### config.mk
export PLATFORM = asap7
export DESIGN_NAME = alu_sequencer
export DESIGN_NICKNAME = d
export VERILOG_FILES = /design/src/rtl/alu_sequencer.sv
export SDC_FILE = /design/constraint.sdc
export NUM_CORES = 1
export LEC_CHECK = 0
export ABC_AREA = 1
export BUFFER_PORTS_ARGS = -buffer_cell BUFx3_ASAP7_75t_R
export CORE_MARGIN = 2.5
export CORE_UTILIZATION = 43
export CORNER = BC
export DETAILED_ROUTE_END_ITERATION = 12
export HOLD_SLACK_MARGIN = 10.0
export PLACE_DENSITY = 0.68
export SYNTH_ARGS = -nofsm -noshare
export SYNTH_HDL_FRONTEND = slang
export SYNTH_SLANG_ARGS = --single-unit
### constraint.sdc
# times in ps, capacitances in fF
create_clock -name clock -period 330 [get_ports clock]
set_input_delay 82.5 -clock clock [delete_from_list [all_inputs] [get_ports clock]]
set_output_delay 82.5 -clock clock [all_outputs]
set_load 1 [all_outputs]
### src/rtl/alu_sequencer.sv
// Multi-cycle ALU control unit: single-cycle logic/arith ops, bit-serial shift-add
// multiply and bit-serial left shift, with a start/done handshake and registered flags.
module alu_sequencer #(
  parameter int WIDTH  = 16,
  parameter bit MUL_EN = 1'b1
) (
  input  logic             clock,
  input  logic             clear,
  input  logic             start,
  input  logic [2:0]       opCode,
  input  logic [WIDTH-1:0] inputA,
  input  logic [WIDTH-1:0] inputB,
  output logic             busy,
  output logic             done,
  output logic [WIDTH-1:0] result,
  output logic             zero,
  output logic             negative,
  output logic             carry,
  output logic             overflow,
  output logic             illegal
);

  localparam int SW = $clog2(WIDTH);
  localparam int CW = $clog2(WIDTH + 1);

  typedef enum logic [1:0] {S_IDLE, S_EXEC, S_ITER} state_t;
  typedef enum logic [2:0] {
    OP_ADD = 3'b000, OP_SUB = 3'b001, OP_NOT = 3'b010, OP_AND = 3'b011,
    OP_OR  = 3'b100, OP_XOR = 3'b101, OP_MUL = 3'b110, OP_SHL = 3'b111
  } op_t;

  state_t             state, state_nxt;
  op_t                op_q;
  logic [WIDTH-1:0]   a_q, b_q;
  logic [CW-1:0]      cnt_q;
  logic [2*WIDTH-1:0] acc_q, mcand_q;

  // Completion staging: captured on the finishing edge, published one edge later with done.
  logic               fin_q;
  logic [WIDTH-1:0]   st_res;
  logic               st_zero, st_neg, st_c, st_v, st_ill;

  logic [SW-1:0]      shamt;
  logic               iter_op, last_step, finish;
  logic [WIDTH:0]     sum, diff;
  logic [2*WIDTH-1:0] mul_nxt;
  logic [WIDTH-1:0]   shl_nxt;
  logic [WIDTH-1:0]   alu_res;
  logic               alu_c, alu_v, alu_ill;

  assign shamt     = b_q[SW-1:0];
  assign iter_op   = (op_q == OP_MUL && MUL_EN) || (op_q == OP_SHL && shamt != '0);
  assign last_step = (state == S_ITER) && (cnt_q == CW'(1));
  assign finish    = ((state == S_EXEC) && !iter_op) || last_step;
  assign busy      = (state != S_IDLE);

  assign sum     = {1'b0, a_q} + {1'b0, b_q};
  assign diff    = {1'b0, a_q} - {1'b0, b_q};
  assign mul_nxt = b_q[0] ? acc_q + mcand_q : acc_q;
  assign shl_nxt = {acc_q[WIDTH-2:0], 1'b0};

  // NOTE: sequential state uses non-blocking assignments so every register samples pre-edge values.
  always_ff @(posedge clock) begin
    if (clear) state <= S_IDLE;
    else       state <= state_nxt;
  end

  // NOTE: every combinational output gets a default first, so no path can infer a latch.
  always_comb begin
    state_nxt = state;
    case (state)
      S_IDLE:  if (start) state_nxt = S_EXEC;
      S_EXEC:  state_nxt = iter_op ? S_ITER : S_IDLE;
      S_ITER:  if (cnt_q == CW'(1)) state_nxt = S_IDLE;
      default: state_nxt = S_IDLE;
    endcase
  end

  // Final result/flags of whichever operation completes on this edge.
  always_comb begin
    alu_res = '0;
    alu_c   = 1'b0;
    alu_v   = 1'b0;
    alu_ill = 1'b0;
    if (state == S_ITER) begin
      if (op_q == OP_MUL) begin
        alu_res = mul_nxt[WIDTH-1:0];
        alu_v   = |mul_nxt[2*WIDTH-1:WIDTH];
      end else begin
        alu_res = shl_nxt;
        alu_c   = acc_q[WIDTH-1];
      end
    end else begin
      case (op_q)
        OP_ADD: begin
          alu_res = sum[WIDTH-1:0];
          alu_c   = sum[WIDTH];
          alu_v   = (a_q[WIDTH-1] == b_q[WIDTH-1]) && (sum[WIDTH-1] != a_q[WIDTH-1]);
        end
        OP_SUB: begin
          alu_res = diff[WIDTH-1:0];
          alu_c   = diff[WIDTH];
          alu_v   = (a_q[WIDTH-1] != b_q[WIDTH-1]) && (diff[WIDTH-1] != a_q[WIDTH-1]);
        end
        OP_NOT:  alu_res = ~a_q;
        OP_AND:  alu_res = a_q & b_q;
        OP_OR:   alu_res = a_q | b_q;
        OP_XOR:  alu_res = a_q ^ b_q;
        OP_MUL:  alu_ill = 1'b1;
        OP_SHL:  alu_res = a_q;
        default: alu_res = '0;
      endcase
    end
  end

  // NOTE: operand and datapath registers are cleared too, so reset leaves no stale state behind.
  always_ff @(posedge clock) begin
    if (clear) begin
      op_q     <= OP_ADD;
      a_q      <= '0;
      b_q      <= '0;
      cnt_q    <= '0;
      acc_q    <= '0;
      mcand_q  <= '0;
      fin_q    <= 1'b0;
      st_res   <= '0;
      st_zero  <= 1'b0;
      st_neg   <= 1'b0;
      st_c     <= 1'b0;
      st_v     <= 1'b0;
      st_ill   <= 1'b0;
      done     <= 1'b0;
      result   <= '0;
      zero     <= 1'b0;
      negative <= 1'b0;
      carry    <= 1'b0;
      overflow <= 1'b0;
      illegal  <= 1'b0;
    end else begin
      if (state == S_IDLE && start) begin
        a_q  <= inputA;
        b_q  <= inputB;
        op_q <= op_t'(opCode);
      end

      if (state == S_EXEC) begin
        cnt_q   <= (op_q == OP_MUL) ? CW'(WIDTH) : CW'(shamt);
        acc_q   <= (op_q == OP_MUL) ? '0 : {{WIDTH{1'b0}}, a_q};
        mcand_q <= {{WIDTH{1'b0}}, a_q};
      end

      if (state == S_ITER) begin
        cnt_q <= cnt_q - CW'(1);
        if (op_q == OP_MUL) begin
          acc_q   <= mul_nxt;
          mcand_q <= {mcand_q[2*WIDTH-2:0], 1'b0};
          b_q     <= {1'b0, b_q[WIDTH-1:1]};
        end else begin
          acc_q <= {{WIDTH{1'b0}}, shl_nxt};
        end
      end

      fin_q <= finish;
      if (finish) begin
        st_res  <= alu_res;
        st_zero <= !alu_ill && (alu_res == '0);
        st_neg  <= alu_res[WIDTH-1];
        st_c    <= alu_c;
        st_v    <= alu_v;
        st_ill  <= alu_ill;
      end

      done <= fin_q;
      if (fin_q) begin
        result   <= st_res;
        zero     <= st_zero;
        negative <= st_neg;
        carry    <= st_c;
        overflow <= st_v;
        illegal  <= st_ill;
      end
    end
  end

endmodule

* After elaboration in Yosys (flattened, before gate mapping)
Cells that the tools add are included.
Word-level totals: output and inout port bits 23, memories kept 0, ROM bits 0, RAM bits 0, latch bits 0, word-level logic and storage cells 93, register bits after elaboration 150, bits of input ports 38
Cells by class: bitwise logic cells 4, muxes and demuxes 29, shifts and indexed selects 0, equal/unequal tests 16, divide/modulo/power cells 0, magnitude comparators 0, reduce and logical (&&, ||, !) cells 19, multipliers 0, add/subtract/negate cells 4
Operator list (count):
- $mux 32 | 7
- $pmux 16 s7 | 1
- $mux 16 | 6
- $add 32x32->32 | 1
- $add 16x16->17 | 1
- $sub 16x16->17 | 1
- $and 16x16->16 | 1
- $logic_not 16->1 | 1
- $not 16->16 | 1
- $or 16x16->16 | 1
- $reduce_or 16->1 | 1
- $xor 16x16->16 | 1
- $mux 5 | 3
- $eq 3x3->1 const B | 4
- $logic_and 1x1->1 | 7
- $eq 3x2->1 const B | 2
- $mux 1 | 6
- $mux 2 | 3
- $pmux 2 s3 | 1
- $eq 5x1->1 const B | 1
- $sub 5x1->5 const B | 1
- $ne 2x2->1 const B | 2
- $pmux 1 s2 | 2
- $reduce_bool 2->1 | 2
- 11 further kinds | 15

* Longest topological paths before layout
Gate-level depths: netlist of run 1.
depth after elaboration 6, gate-level depth with buffers 18, depth with buffers taken out 17

* Worst setup path before layout of run 1
No wires, ideal clock.
kind register to register, start point register a_q[1], end point register st_zero, stages on the path, launching flop included 19, period minus slack after synthesis 331.0 ps, data arrival time 316.6 ps, slack -1.0 ps, data required time 315.6 ps, library setup time 14.4 ps, path buffers 1, cell sequence DFFHQNx1 BUFx3 NOR2x1 NOR2x1 OAI21x1 AOI21x1 INVx2 AOI21x1 OAI21x1 AND3x1 NOR2x2 FAx1 AO32x1 OR4x1 AOI21x1 OAI21x1 NOR3x1 NAND3x1 AOI21x1
On the way: word-level cells in the longest chain between the ends 5, elaborated cells between the ends (all ways) 10, classes of those cells add/sub (2); mux (2); bitwise (4); reduce/logical (2)
RTL lines:
- start: declaration | RTL line 34 | logic [WIDTH-1:0] a_q, b_q;
- start signal: assignment | RTL line 141 | a_q <= inputA;
- $sub 16x16->17 (tied with other cells) | RTL line 58 | assign diff = {1'b0, a_q} - {1'b0, b_q};
- $pmux 16 s7 (*) | RTL line 94 | case (op_q)
- $mux 16 (*) | RTL line 85 | if (state == S_ITER) begin
- $logic_not 16->1 (*) | RTL line 166 | st_zero <= !alu_ill && (alu_res == '0);
- $logic_and 1x1->1 (*) | RTL line 166
- end signal: assignment | RTL line 166
- end: declaration | RTL line 41 | logic st_zero, st_neg, st_c, st_v, st_ill;
Mark *: on every way between the ends. The rest lies on a longest branch, timed or not. A chain may end at the register's enable or synchronous reset.

* Worst setup path after layout of run 1
start point register b_q[6], end point register st_zero
On the way: word-level cells in the longest chain between the ends 5, elaborated cells between the ends (all ways) 9, classes of those cells add/sub (2); mux (2); bitwise (3); reduce/logical (2)
RTL lines:
- start: declaration | RTL line 34
- start signal: assignment | RTL line 142 | b_q <= inputB;
- start signal: assignment | RTL line 157 | b_q <= {1'b0, b_q[WIDTH-1:1]};
- $sub 16x16->17 (tied with other cells) | RTL line 58
- $pmux 16 s7 (*) | RTL line 94
- $mux 16 (*) | RTL line 85
- $logic_not 16->1 (*) | RTL line 166
- $logic_and 1x1->1 (*) | RTL line 166
Marked as above.

==> impl_metrics.py, run 1 <==
metrics = {
    "setup_path": {
        "reg2reg_slack_ps": 7,
        "cp-end-kind": "register",
        "cp_max_fo": 4,
        "crit_type": "register to register",
        "cp_common_cell": "AOI21x1",
        "reg2reg_depth": 16,
        "required_ps": 387,
        "crit_arrival_ps": 379,
        "slowest_delay_ps": 46,
        "start_kind": "register",
        "rr_endpoint": "st_zero",
        "crit_slowest_cell": "DFFHQNx1",
        "r2r_start": "b_q[6]",
        "crit_chain": "BUFx3, XOR2x2, NAND2x1, NOR2x1, AOI21x1, OAI21x1, AND3x4, NOR2x2, FAx1, AO32x1, OR4x1, AOI21x1, OAI21x1, NOR3x1, NAND3x1, AOI21x1",
    },
    "finish": {
        "area_delta_synth_final_pct": 8.03,
        "multi_input_area_um2": 129,
        "final_area_um2": 208,
        "nets": 1834,
        "seqCellArea_um2": 43.2,
        "n_antenna_cell": 0,
        "final.fill_count": 2278,
        "drive_gt1_share_pct": 31.5,
        "finalNonFillerCells": 1959,
    },
    "detailed_routing": {
        "drtPass1Iterations": 4,
        "drtAntennaViolNets": 0,
        "m3_wirelength_mm": 2.34,
        "wl_per_cell_um": 2.37,
        "drt_wl_total_mm": 4.65,
        "vias": 14800,
        "wl_m2_mm": 1.72,
        "via_per_inst": 7.54,
        "wl_m4_um": 479,
        "drt_iter0_drc": 268,
        "drc": 0,
    },
    "timing": {
        "period_share_pct": 97.8,
        "tightest_slew_ps": 108,
        "finalSetupViolCount": 0,
        "final_max_slew_viol_count": 0,
        "rsz0062_at_grt": "true",
        "fin_skew_ps": 4.49,
        "hold_viol_final": 0,
        "relSlewSlack_pct": 66.3,
        "fin_crit_ps": 323,
        "fmax_ghz": 3.10,
        "fin_hold_ws_ps": 25.2,
    },
    "synth": {
        "syn-cell-area_um2": 193,
        "syn_nets": 1773,
        "synth_area_leaders": "DFFHQNx1, NOR2x1, NAND2x1, AOI21x1, OAI21x1",
        "synth_cell_types": 45,
        "netlist_instances": 1731,
        "ys_ff_latch": 148,
        "yosysTopAreaCellShare_pct": 22.4,
        "synth_warnings": 1,
        "synth_top_cell_by_area": "DFFHQNx1",
        "syn_avg_cell_area_um2": 0.111,
        "ys_seq_area_share_pct": 22.4,
    },
    "place": {
        "dp.cells": 1917,
        "dpl_cell_area_um2": 201,
        "io_buffers": 60,
        "dp_hpwl_mm": 3.63,
        "gp_congestion": 0.632,
    },
    "die": {
        "rows": 77,
        "die_h_um": 26.2,
        "coreArea_um2": 439,
        "start_util_pct": 43.9,
        "die_w_um": 26.2,
        "dieArea_um2": 685,
        "io_pins": 61,
    },
    "flow_run": {
        "drv_cap": 0,
    },
    "hold_path": {
        "min_to": "state[0]",
        "holdCritPathClass": "primary input to register",
        "min_path_cells": 2,
        "min_from": "start",
    },
    "global_route": {
        "grt_pass1_wl_mm": 7.15,
        "grt_overflow": 0,
        "grtUsageTotal_pct": 8.23,
        "grt_start_max_net_pins": 59,
        "grt_pass1_vias": 13500,
    },
    "cts": {
        "root_buffer": "BUFx4",
        "cts_tree": "done",
        "clk_latency_ps": 68,
        "cts.path.max_buffers": 2,
        "cts_max_level": 4,
        "cts-buffers-inserted": 17,
        "path_clk_slew_ps": 14,
        "clock_sinks": 148,
    },
    "run_status": {
        "outcome": "completed",
    },
    "pwr": {
        "max-vdd-ir-drop_uv": 4590,
        "p_leak_nw": 141,
        "p_per_area_nw_per_um2": 9680,
    },
}
## layout by cell type, fill, tap and decap left out, types with 4 or more instances in the layout
master / instances
AND2x2: 110
AND3x1: 36
AO21x1: 116
AO32x1: 58
AOI21x1: 121
AOI22x1: 10
BUFx10: 16
BUFx3: 128
BUFx6f: 6
CKINVDCx5p33: 4
DFFHQNx1: 143
DFFHQNx2: 5
FAx1: 4
INVx1: 254
INVx2: 17
INVx3: 8
INVx6: 4
MAJx2: 20
NAND2x1: 162
NAND2x2: 10
NAND3x1: 13
NOR2x1: 177
NOR2x2: 11
NOR3x1: 8
OA211x2: 23
OA21x2: 108
OA22x2: 5
OAI21x1: 107
OAI22x1: 5
OR2x2: 6
OR4x1: 4
XNOR2x2: 22
XOR2x1: 4
XOR2x2: 54
## registers in the layout, summed over array words and instances, names as in the netlist, 3 cells and up
register,cells
cnt_q,5
a_q,16
acc_q,32
st_res,16
mcand_q,32
result,16
op_q,3
b_q,16
## worst max-delay path, delay by kind of cell (launching register included)
kind | cells | cell delay (ps)
adder cells (fa/ha/maj) | 1 | 29
flip-flops | 1 | 46
XOR/XNOR | 1 | 25
buffers and inverters | 1 | 18
AO/OA/AOI/OAI | 6 | 87
AND/OR/NAND/NOR | 7 | 103
## layout make-up
| class | count | area share (%) |
|---|---|---|
| Timing Repair Buffer | 134 | 5.80 |
| Clock inverter | 15 | 1.50 |
| Sequential cell | 148 | 20.8 |
| Multi-Input combinational cell | 1212 | 62.0 |
| Inverter | 279 | 6.14 |
| Clock buffer | 17 | 1.62 |
| Tap cell | 154 | 2.16 |
## layer usage
metal  share of wire (%)  GRT usage [%]  vias up
M7                     0              0        -
M6                     0              0        0
M5                   2.3           1.56        0
M4                    10           2.76       85
M3                    50           17.0      786
M2                    37           18.4     8137
M1                     -              -     5769
## stage by stage
step | power [W] | setup TNS, ps | utilization, % | worst slack (ps)
after floorplan | 0.00127 | 0 | - | 0.267
after global placement | 0.00135 | 0 | 45.7 | 12.6
after detailed placement | 0.00136 | 0 | 45.7 | 6.45
after CTS | 0.00202 | 0 | 47.2 | 3.07
after global routing | 0.00207 | -2.07 | 47.4 | -2.07
final | 0.00202 | 0 | 47.4 | 7.40
## cells in the mapped netlist, drive strengths merged
master and number:
AOI211 1, DFFHQN 148, AND4 1, AOI221 3, OR4 4, FA 4, OR5 1, AND2 110
OAI22 5, OA211 23, AOI22 10, OAI21 107, MAJ 20, AND3 37, NOR2 188, INV 279
AO32 58, AO21 117, OA21 108, OA22 5, NAND3 14, AO221 3, XNOR2 25, AOI21 121
OR2 6, AO22 3, XOR2 58, BUF 92, NAND2 172, NOR3 8
## logic make-up (layout without fill, tap and decap cells)
family                   count (synthesis)  in the layout  share of synthesized area (%)
AO/OA/AOI/OAI                          564            564                           32.1
XOR/XNOR                                83             83                           6.96
adder cells (fa/ha/maj)                 24             24                           1.78
buffers and inverters                  371            445                           10.7
flip-flops                             148            148                           22.4
AND/OR/NAND/NOR                        541            541                           26.1
## worst max-delay path by stage
stage                     startpoint  endpoint  depth (start not counted)
after detailed placement      a_q[5]   st_zero                         17
after global routing          b_q[6]   st_zero                         16
after global placement        b_q[1]   st_zero                         17
after floorplan               a_q[1]   st_zero                         18
after CTS                     a_q[5]   st_zero                         17
final                         b_q[6]   st_zero                         16
## what timing repair did
action,CTS,global route
hold buffers,0,0
setup buffers,0,10
gates resized for setup,0,7
setup endpoints to repair,0,1
## where the power goes
group / switching [W] / total, W / internal [W]
Clock: 0.000344 / 0.000674 / 0.000329
Combinational: 0.000340 / 0.000592 / 0.000252
Sequential: 0.0000362 / 0.000751 / 0.000715
(Power assumes the default switching activity.)
==> inputs of run 2 (changes only) <==
PLACE_DENSITY = 0.66   (was 0.68)
clock period = 380 ps   (was 330 ps; I/O delays follow)
==> run 2 against run 1 <==
  * Count of clock-buffer cells in the layout increased by 9
  * Utilization fell by 0.98 points
  * Largest cell class unchanged
  * Largest power group is now clock
  * Die area is the same
  * Fmax fell by 8.6%
  * Combinational power fell by 18%
  * Flip-flop and latch count unchanged
==> impl_metrics.py, run 2 (synthesis results as in run 1) <==
metrics = {
    "run_status": {
        "outcome": "completed",
    },
    "setup_path": {
        "required_ps": 435,
        "r2r_start": "b_q[1]",
        "rr_endpoint": "st_zero",
        "crit_arrival_ps": 408,
        "reg2reg_depth": 17,
        "cp-end-kind": "register",
        "crit_type": "register to register",
        "reg2reg_slack_ps": 27,
        "cp_max_fo": 6,
        "start_kind": "register",
        "crit_start": "b_q[1]",
    },
    "pwr": {
        "p_int_w": 0.00130,
        "seq_power_share_pct": 34.9,
        "p_per_area_nw_per_um2": 9230,
        "max-vdd-ir-drop_uv": 4130,
        "power.switching_w": 0.000581,
        "power_frac_comb_pct": 25.9,
        "swShare_pct": 30.9,
        "p_leak_nw": 137,
        "clockPowerShare_pct": 39.2,
    },
    "timing": {
        "fin_crit_ps": 353,
        "hold_viol_final": 0,
        "fin_skew_ps": 4.13,
        "finalSetupTns_ps": 0,
        "rsz0062_at_grt": "false",
        "fmax_ghz": 2.83,
        "final_max_slew_viol_count": 0,
        "relSlewSlack_pct": 53.3,
        "tightest_slew_ps": 149,
        "finalSetupViolCount": 0,
        "period_share_pct": 92.9,
    },
    "flow_run": {
        "drv_cap": 0,
    },
    "die": {
        "die_w_um": 26.2,
        "rows": 77,
        "io_pins": 61,
        "die_h_um": 26.2,
        "dieArea_um2": 685,
        "start_util_pct": 43.9,
        "coreArea_um2": 439,
    },
    "global_route": {
        "grt_overflow": 0,
        "grt_pass1_vias": 13100,
        "grt_pass1_wl_mm": 7.03,
        "grt_start_max_net_pins": 59,
        "grtUsageTotal_pct": 8.09,
    },
    "finish": {
        "drive_gt1_share_pct": 29.1,
        "final_cell_mix": "INVx1, NOR2x1, NAND2x1, DFFHQNx1, AOI21x1",
        "final.fill_count": 2273,
        "area_delta_synth_final_pct": 5.80,
        "top_regs": "acc_q x32, mcand_q x32",
        "final_util_pct": 46.5,
        "layout_commonest_cell": "INVx1",
        "nets": 1787,
        "multi_input_area_um2": 129,
        "seqCellArea_um2": 43.2,
        "n_antenna_cell": 0,
    },
    "hold_path": {
        "min_from": "start",
        "holdCritPathClass": "primary input to register",
        "min_path_cells": 2,
        "min_to": "state[0]",
    },
    "cts": {
        "postCtsSetupBuffers": 0,
        "cts_max_level": 4,
        "cts_hold_buffers": 0,
        "cts_tree": "done",
        "path_clk_slew_ps": 12,
        "clock_sinks": 148,
        "cts.repair.resized": 0,
        "cts-buffers-inserted": 17,
        "root_buffer": "BUFx4",
        "clk_latency_ps": 68,
        "cts.path.max_buffers": 2,
    },
    "detailed_routing": {
        "wl_m2_mm": 1.69,
        "via_per_inst": 7.53,
        "drt_iter0_drc": 303,
        "wl_m4_um": 435,
        "drc": 0,
        "drtPass1Iterations": 4,
        "vias": 14400,
        "drt_wl_total_mm": 4.55,
        "m3_wirelength_mm": 2.33,
        "drtAntennaViolNets": 0,
        "wl_per_cell_um": 2.38,
    },
    "place": {
        "gp_congestion": 0.610,
        "dp_hpwl_mm": 3.55,
        "io_buffers": 60,
    },
}
run 2: worst max path at each step:
| stage | to | slack (ps) | depth (start not counted) |
|---|---|---|---|
| after global placement | st_zero | 33 | 17 |
| final | st_zero | 27 | 17 |
| after detailed placement | st_zero | 29 | 17 |
| after floorplan | st_zero | 49 | 18 |
| after CTS | st_zero | 26 | 17 |
| after global routing | st_zero | 11 | 17 |
run 2: worst max-delay path, stage by stage, from the launching register on:
cell	delay (ps)
DFFHQNx1	54
NAND2x1	27
NAND2x1	11
OAI21x1	18
AOI21x1	19
INVx2	9
AOI21x1	10
OAI21x1	13
AND3x1	27
NOR2x2	11
FAx1	29
AO32x1	26
OR4x1	26
AOI21x1	11
OAI21x1	10
NOR3x1	15
NAND3x1	9
AOI21x1	11
run 2: metal layers:
metal | share of wire (%) | global-route usage (%) | vias up
M1 | - | - | 5673
M2 | 37 | 18.0 | 7871
M3 | 51 | 16.9 | 763
M4 | 9.6 | 2.60 | 75
M5 | 2.1 | 1.53 | 0
M6 | 0 | 0 | 0
M7 | 0 | 0 | -
run 2: final cells by class:
type	instances	area share [%]
Clock buffer	26	3.05
Sequential cell	148	21.2
Tap cell	154	2.20
Inverter	279	6.26
Clock inverter	5	0.315
Timing Repair Buffer	87	3.79
Multi-Input combinational cell	1212	63.2
run 2: power by group through the flow:
stage / clock network, W / logic (W) / registers, W
final: 0.000738 / 0.000488 / 0.000656
after global routing: 0.000763 / 0.000510 / 0.000658
after CTS: 0.000745 / 0.000487 / 0.000656
after detailed placement: 0 / 0.000487 / 0.000674
after global placement: 0 / 0.000485 / 0.000674
after floorplan: 0 / 0.000442 / 0.000660
run 2: through the flow:
step	power, W	setup slack (ps)	cell area (µm²)	std cells	hold slack [ps]
after global routing	0.00193	11.3	204	1911	32.3
after CTS	0.00189	25.8	204	1911	33.7
after detailed placement	0.00116	29.3	197	1880	42.2
after floorplan	0.00110	49.0	193	1731	40.3
final	0.00188	27.0	204	1911	38.5
after global placement	0.00116	33.1	197	1880	41.4
==> inputs of run 3 (changes only) <==
ABC_AREA = default   (was 1)
RECOVER_POWER = 50   (was default)
==> run 3 against run 2 <==
  * Critical path depth is 4 lower
  * Register-to-register slack worse by 17 ps
  * Fmax is 4.7% lower
  * Sequential power barely moved
  * Global-route usage rose by 0.69 points
  * Combinational power up 1%
  * Wire length is 16% higher
  * Hold slack improved by 3.3 ps
  * Largest power group unchanged
  * Synthesized area grew 3.5%
==> impl_metrics.py, run 3 <==
metrics = {
    "run_status": {
        "outcome": "completed",
    },
    "setup_path": {
        "reg2reg_depth": 13,
        "crit_chain": "INVx1, FAx1, MAJx2, OA211x2, OR4x2, AO31x2, AND4x2, OR3x1, AO32x1, OR5x1, OR5x1, OR5x1, AO21x2",
        "crit_buf_inv": 1,
        "cp-end-kind": "register",
        "crit_type": "register to register",
        "cp.depth": 13,
        "cp_common_cell": "OR5x1",
        "crit_slowest_cell": "OR4x2",
        "required_ps": 436,
        "slowest_delay_ps": 41,
        "path_delay_family": "simple AND/OR/NAND/NOR gates",
        "cp_max_fo": 5,
        "start_kind": "register",
        "crit_arrival_ps": 427,
    },
    "detailed_routing": {
        "drc": 0,
        "drtPass1Iterations": 4,
        "drt_wl_total_mm": 5.27,
        "vias": 16400,
        "wl_per_cell_um": 2.78,
        "drtAntennaViolNets": 0,
        "drt_iter0_drc": 648,
        "via_per_inst": 8.66,
    },
    "global_route": {
        "grt_start_max_net_pins": 46,
        "grtUsageTotal_pct": 8.78,
        "grt_overflow": 0,
        "grt_pass1_wl_mm": 7.92,
        "grt_pass1_vias": 14200,
    },
    "synth": {
        "synth_top_cell_by_area": "DFFHQNx1",
        "netlist_instances": 1692,
        "synth_xor_area_share_pct": 7.03,
        "ys_seq_area_share_pct": 21.6,
        "synth_most_common_cell": "DFFHQNx1",
        "synth_cell_types": 51,
        "synth_area_leaders": "DFFHQNx1, OA211x2, OA21x2, NAND2x1, BUFx2",
        "synthTopCellsByCount": "DFFHQNx1, INVx1, BUFx2, NAND2x1, OA211x2",
        "synth-compound-area-share_pct": 31.7,
        "synth_warnings": 1,
        "async_flop_share_pct": 0,
        "synth_simple_gate_area_share_pct": 26.8,
        "synth_adder_area_share_pct": 3.04,
        "ys_ff_latch": 148,
        "syn_avg_cell_area_um2": 0.118,
        "synth_comb_area_leader": "compound AO/OA/AOI/OAI gates",
        "yosysTopAreaCellShare_pct": 21.6,
        "synth-main-ff-cell": "DFFHQNx1",
        "syn-cell-area_um2": 199,
        "syn_nets": 1734,
    },
    "die": {
        "io_pins": 61,
        "coreArea_um2": 458,
        "start_util_pct": 43.5,
        "die_h_um": 26.5,
        "rows": 79,
        "die_w_um": 26.5,
        "dieArea_um2": 704,
    },
    "finish": {
        "multi_input_area_um2": 137,
        "drive_gt1_share_pct": 41.2,
        "top_regs": "acc_q x32, mcand_q x32",
        "area_delta_synth_final_pct": 7.26,
        "final_cell_mix": "DFFHQNx1, INVx1, BUFx3, NAND2x1, OA211x2",
        "final.fill_count": 2349,
        "seqCellArea_um2": 43.2,
        "layout_commonest_cell": "DFFHQNx1",
        "n_antenna_cell": 0,
        "nets": 1763,
    },
    "cts": {
        "path_clk_slew_ps": 11,
        "clock_sinks": 148,
        "clk_latency_ps": 64,
        "cts.path.max_buffers": 2,
        "root_buffer": "BUFx8",
        "cts_tree": "done",
        "cts_max_level": 4,
        "cts_hold_buffers": 0,
        "postCtsSetupBuffers": 0,
        "cts-buffers-inserted": 17,
    },
    "timing": {
        "tightest_slew_ps": 195,
        "fmax_ghz": 2.70,
        "fin_skew_ps": 7.51,
        "final_max_slew_viol_count": 0,
        "hold_viol_final": 0,
        "finalSetupTns_ps": 0,
        "relSlewSlack_pct": 39.0,
        "fin_crit_ps": 371,
        "finalSetupViolCount": 0,
        "period_share_pct": 97.5,
        "rsz0062_at_grt": "false",
    },
    "flow_run": {
        "drv_cap": 0,
    },
    "place": {
        "dp_hpwl_mm": 3.96,
        "gp_congestion": 0.607,
        "io_buffers": 60,
    },
    "pwr": {
        "p_per_area_nw_per_um2": 9060,
        "p_leak_nw": 151,
        "fin_total_pwr_w": 0.00194,
        "max-vdd-ir-drop_uv": 6070,
    },
    "hold_path": {
        "min_path_cells": 2,
        "holdCritPathClass": "register to register",
    },
}
-- run 3: cell count changes in the layout (fill, tap and decap cells not counted), moves of 76 or more --
cell     before  now
INVx1       255  141
AOI21x1     121   32
OR3x1         0   88
NOR2x1      178   94
OA211x2      23  102
OAI21x1     107   31
-- run 3: power by group --
| part | switching, W | internal, W | leakage, nW |
|---|---|---|---|
| sequential | 0.0000300 | 0.000623 | 24.2 |
| combinational | 0.000253 | 0.000240 | 120 |
| clock | 0.000332 | 0.000459 | 7.02 |
| total | 0.000615 | 0.00132 | 151 |
-- run 3: kinds of logic (layout without fill, tap and decap cells) --
family / count (synthesis) / count (layout)
fa+ha+maj: 44 / 44
xor+xnor: 87 / 87
compound gates: 519 / 519
simple gates: 589 / 589
flops: 148 / 148
buf+inv: 305 / 347
-- run 3: final cells by class --
class | count | area share (%)
repair buffers | 173 | 6.94
clock buffers | 19 | 2.64
multi-input cells | 1239 | 64.0
clock inverters | 13 | 1.19
well taps | 158 | 2.15
inverters | 142 | 2.92
flip-flops and latches | 148 | 20.2
-- run 3: path summary, 6_finish.rpt --
path	from	to	slack, ps
worst max-delay path	acc_q[1]	st_v	9
worst min-delay path	st_ill	st_ill	42
worst max register to register	acc_q[1]	st_v	9
worst min register to register	st_ill	st_ill	42
-- run 3: what timing repair did --
action	4_1_cts	5_1_grt
resized for setup	0	1
endpoints found under the hold margin	0	0
endpoints found under the setup margin	0	1
-- run 3: stage by stage --
stage | utilization, % | setup slack [ps] | hold WS [ps] | instances | cell area [µm²]
6_report | 46.7 | 9.49 | 41.8 | 1892 | 214
4_1_cts | 46.8 | 10.3 | 42.2 | 1892 | 215
2_1_floorplan | - | 0.573 | 40.2 | 1692 | 200
3_3_place_gp | 45.0 | 15.6 | 41.6 | 1860 | 206
3_5_place_dp | 45.0 | 10.8 | 41.9 | 1860 | 206
5_1_grt | 46.7 | 0.534 | 43.3 | 1892 | 214
-- run 3: worst reg2reg max path, delay by kind of cell, from the launching register on --
family | cells | stage delay [ps]
AOI/OAI and AO/OA | 4 | 89
adders and majority gates | 2 | 51
buffers and inverters | 1 | 18
DFF | 1 | 38
and+or+nand+nor | 6 | 171
-- run 3: routing by layer --
| metal | up-vias | wire [µm] | global-route usage, % |
|---|---|---|---|
| M7 | - | 0 | 0 |
| M6 | 0 | 0 | 0 |
| M3 | 1133 | 2580 | 17.5 |
| M1 | 6090 | - | - |
| M4 | 102 | 633 | 2.85 |
| M2 | 9068 | 1940 | 20.3 |
| M5 | 0 | 117 | 1.99 |
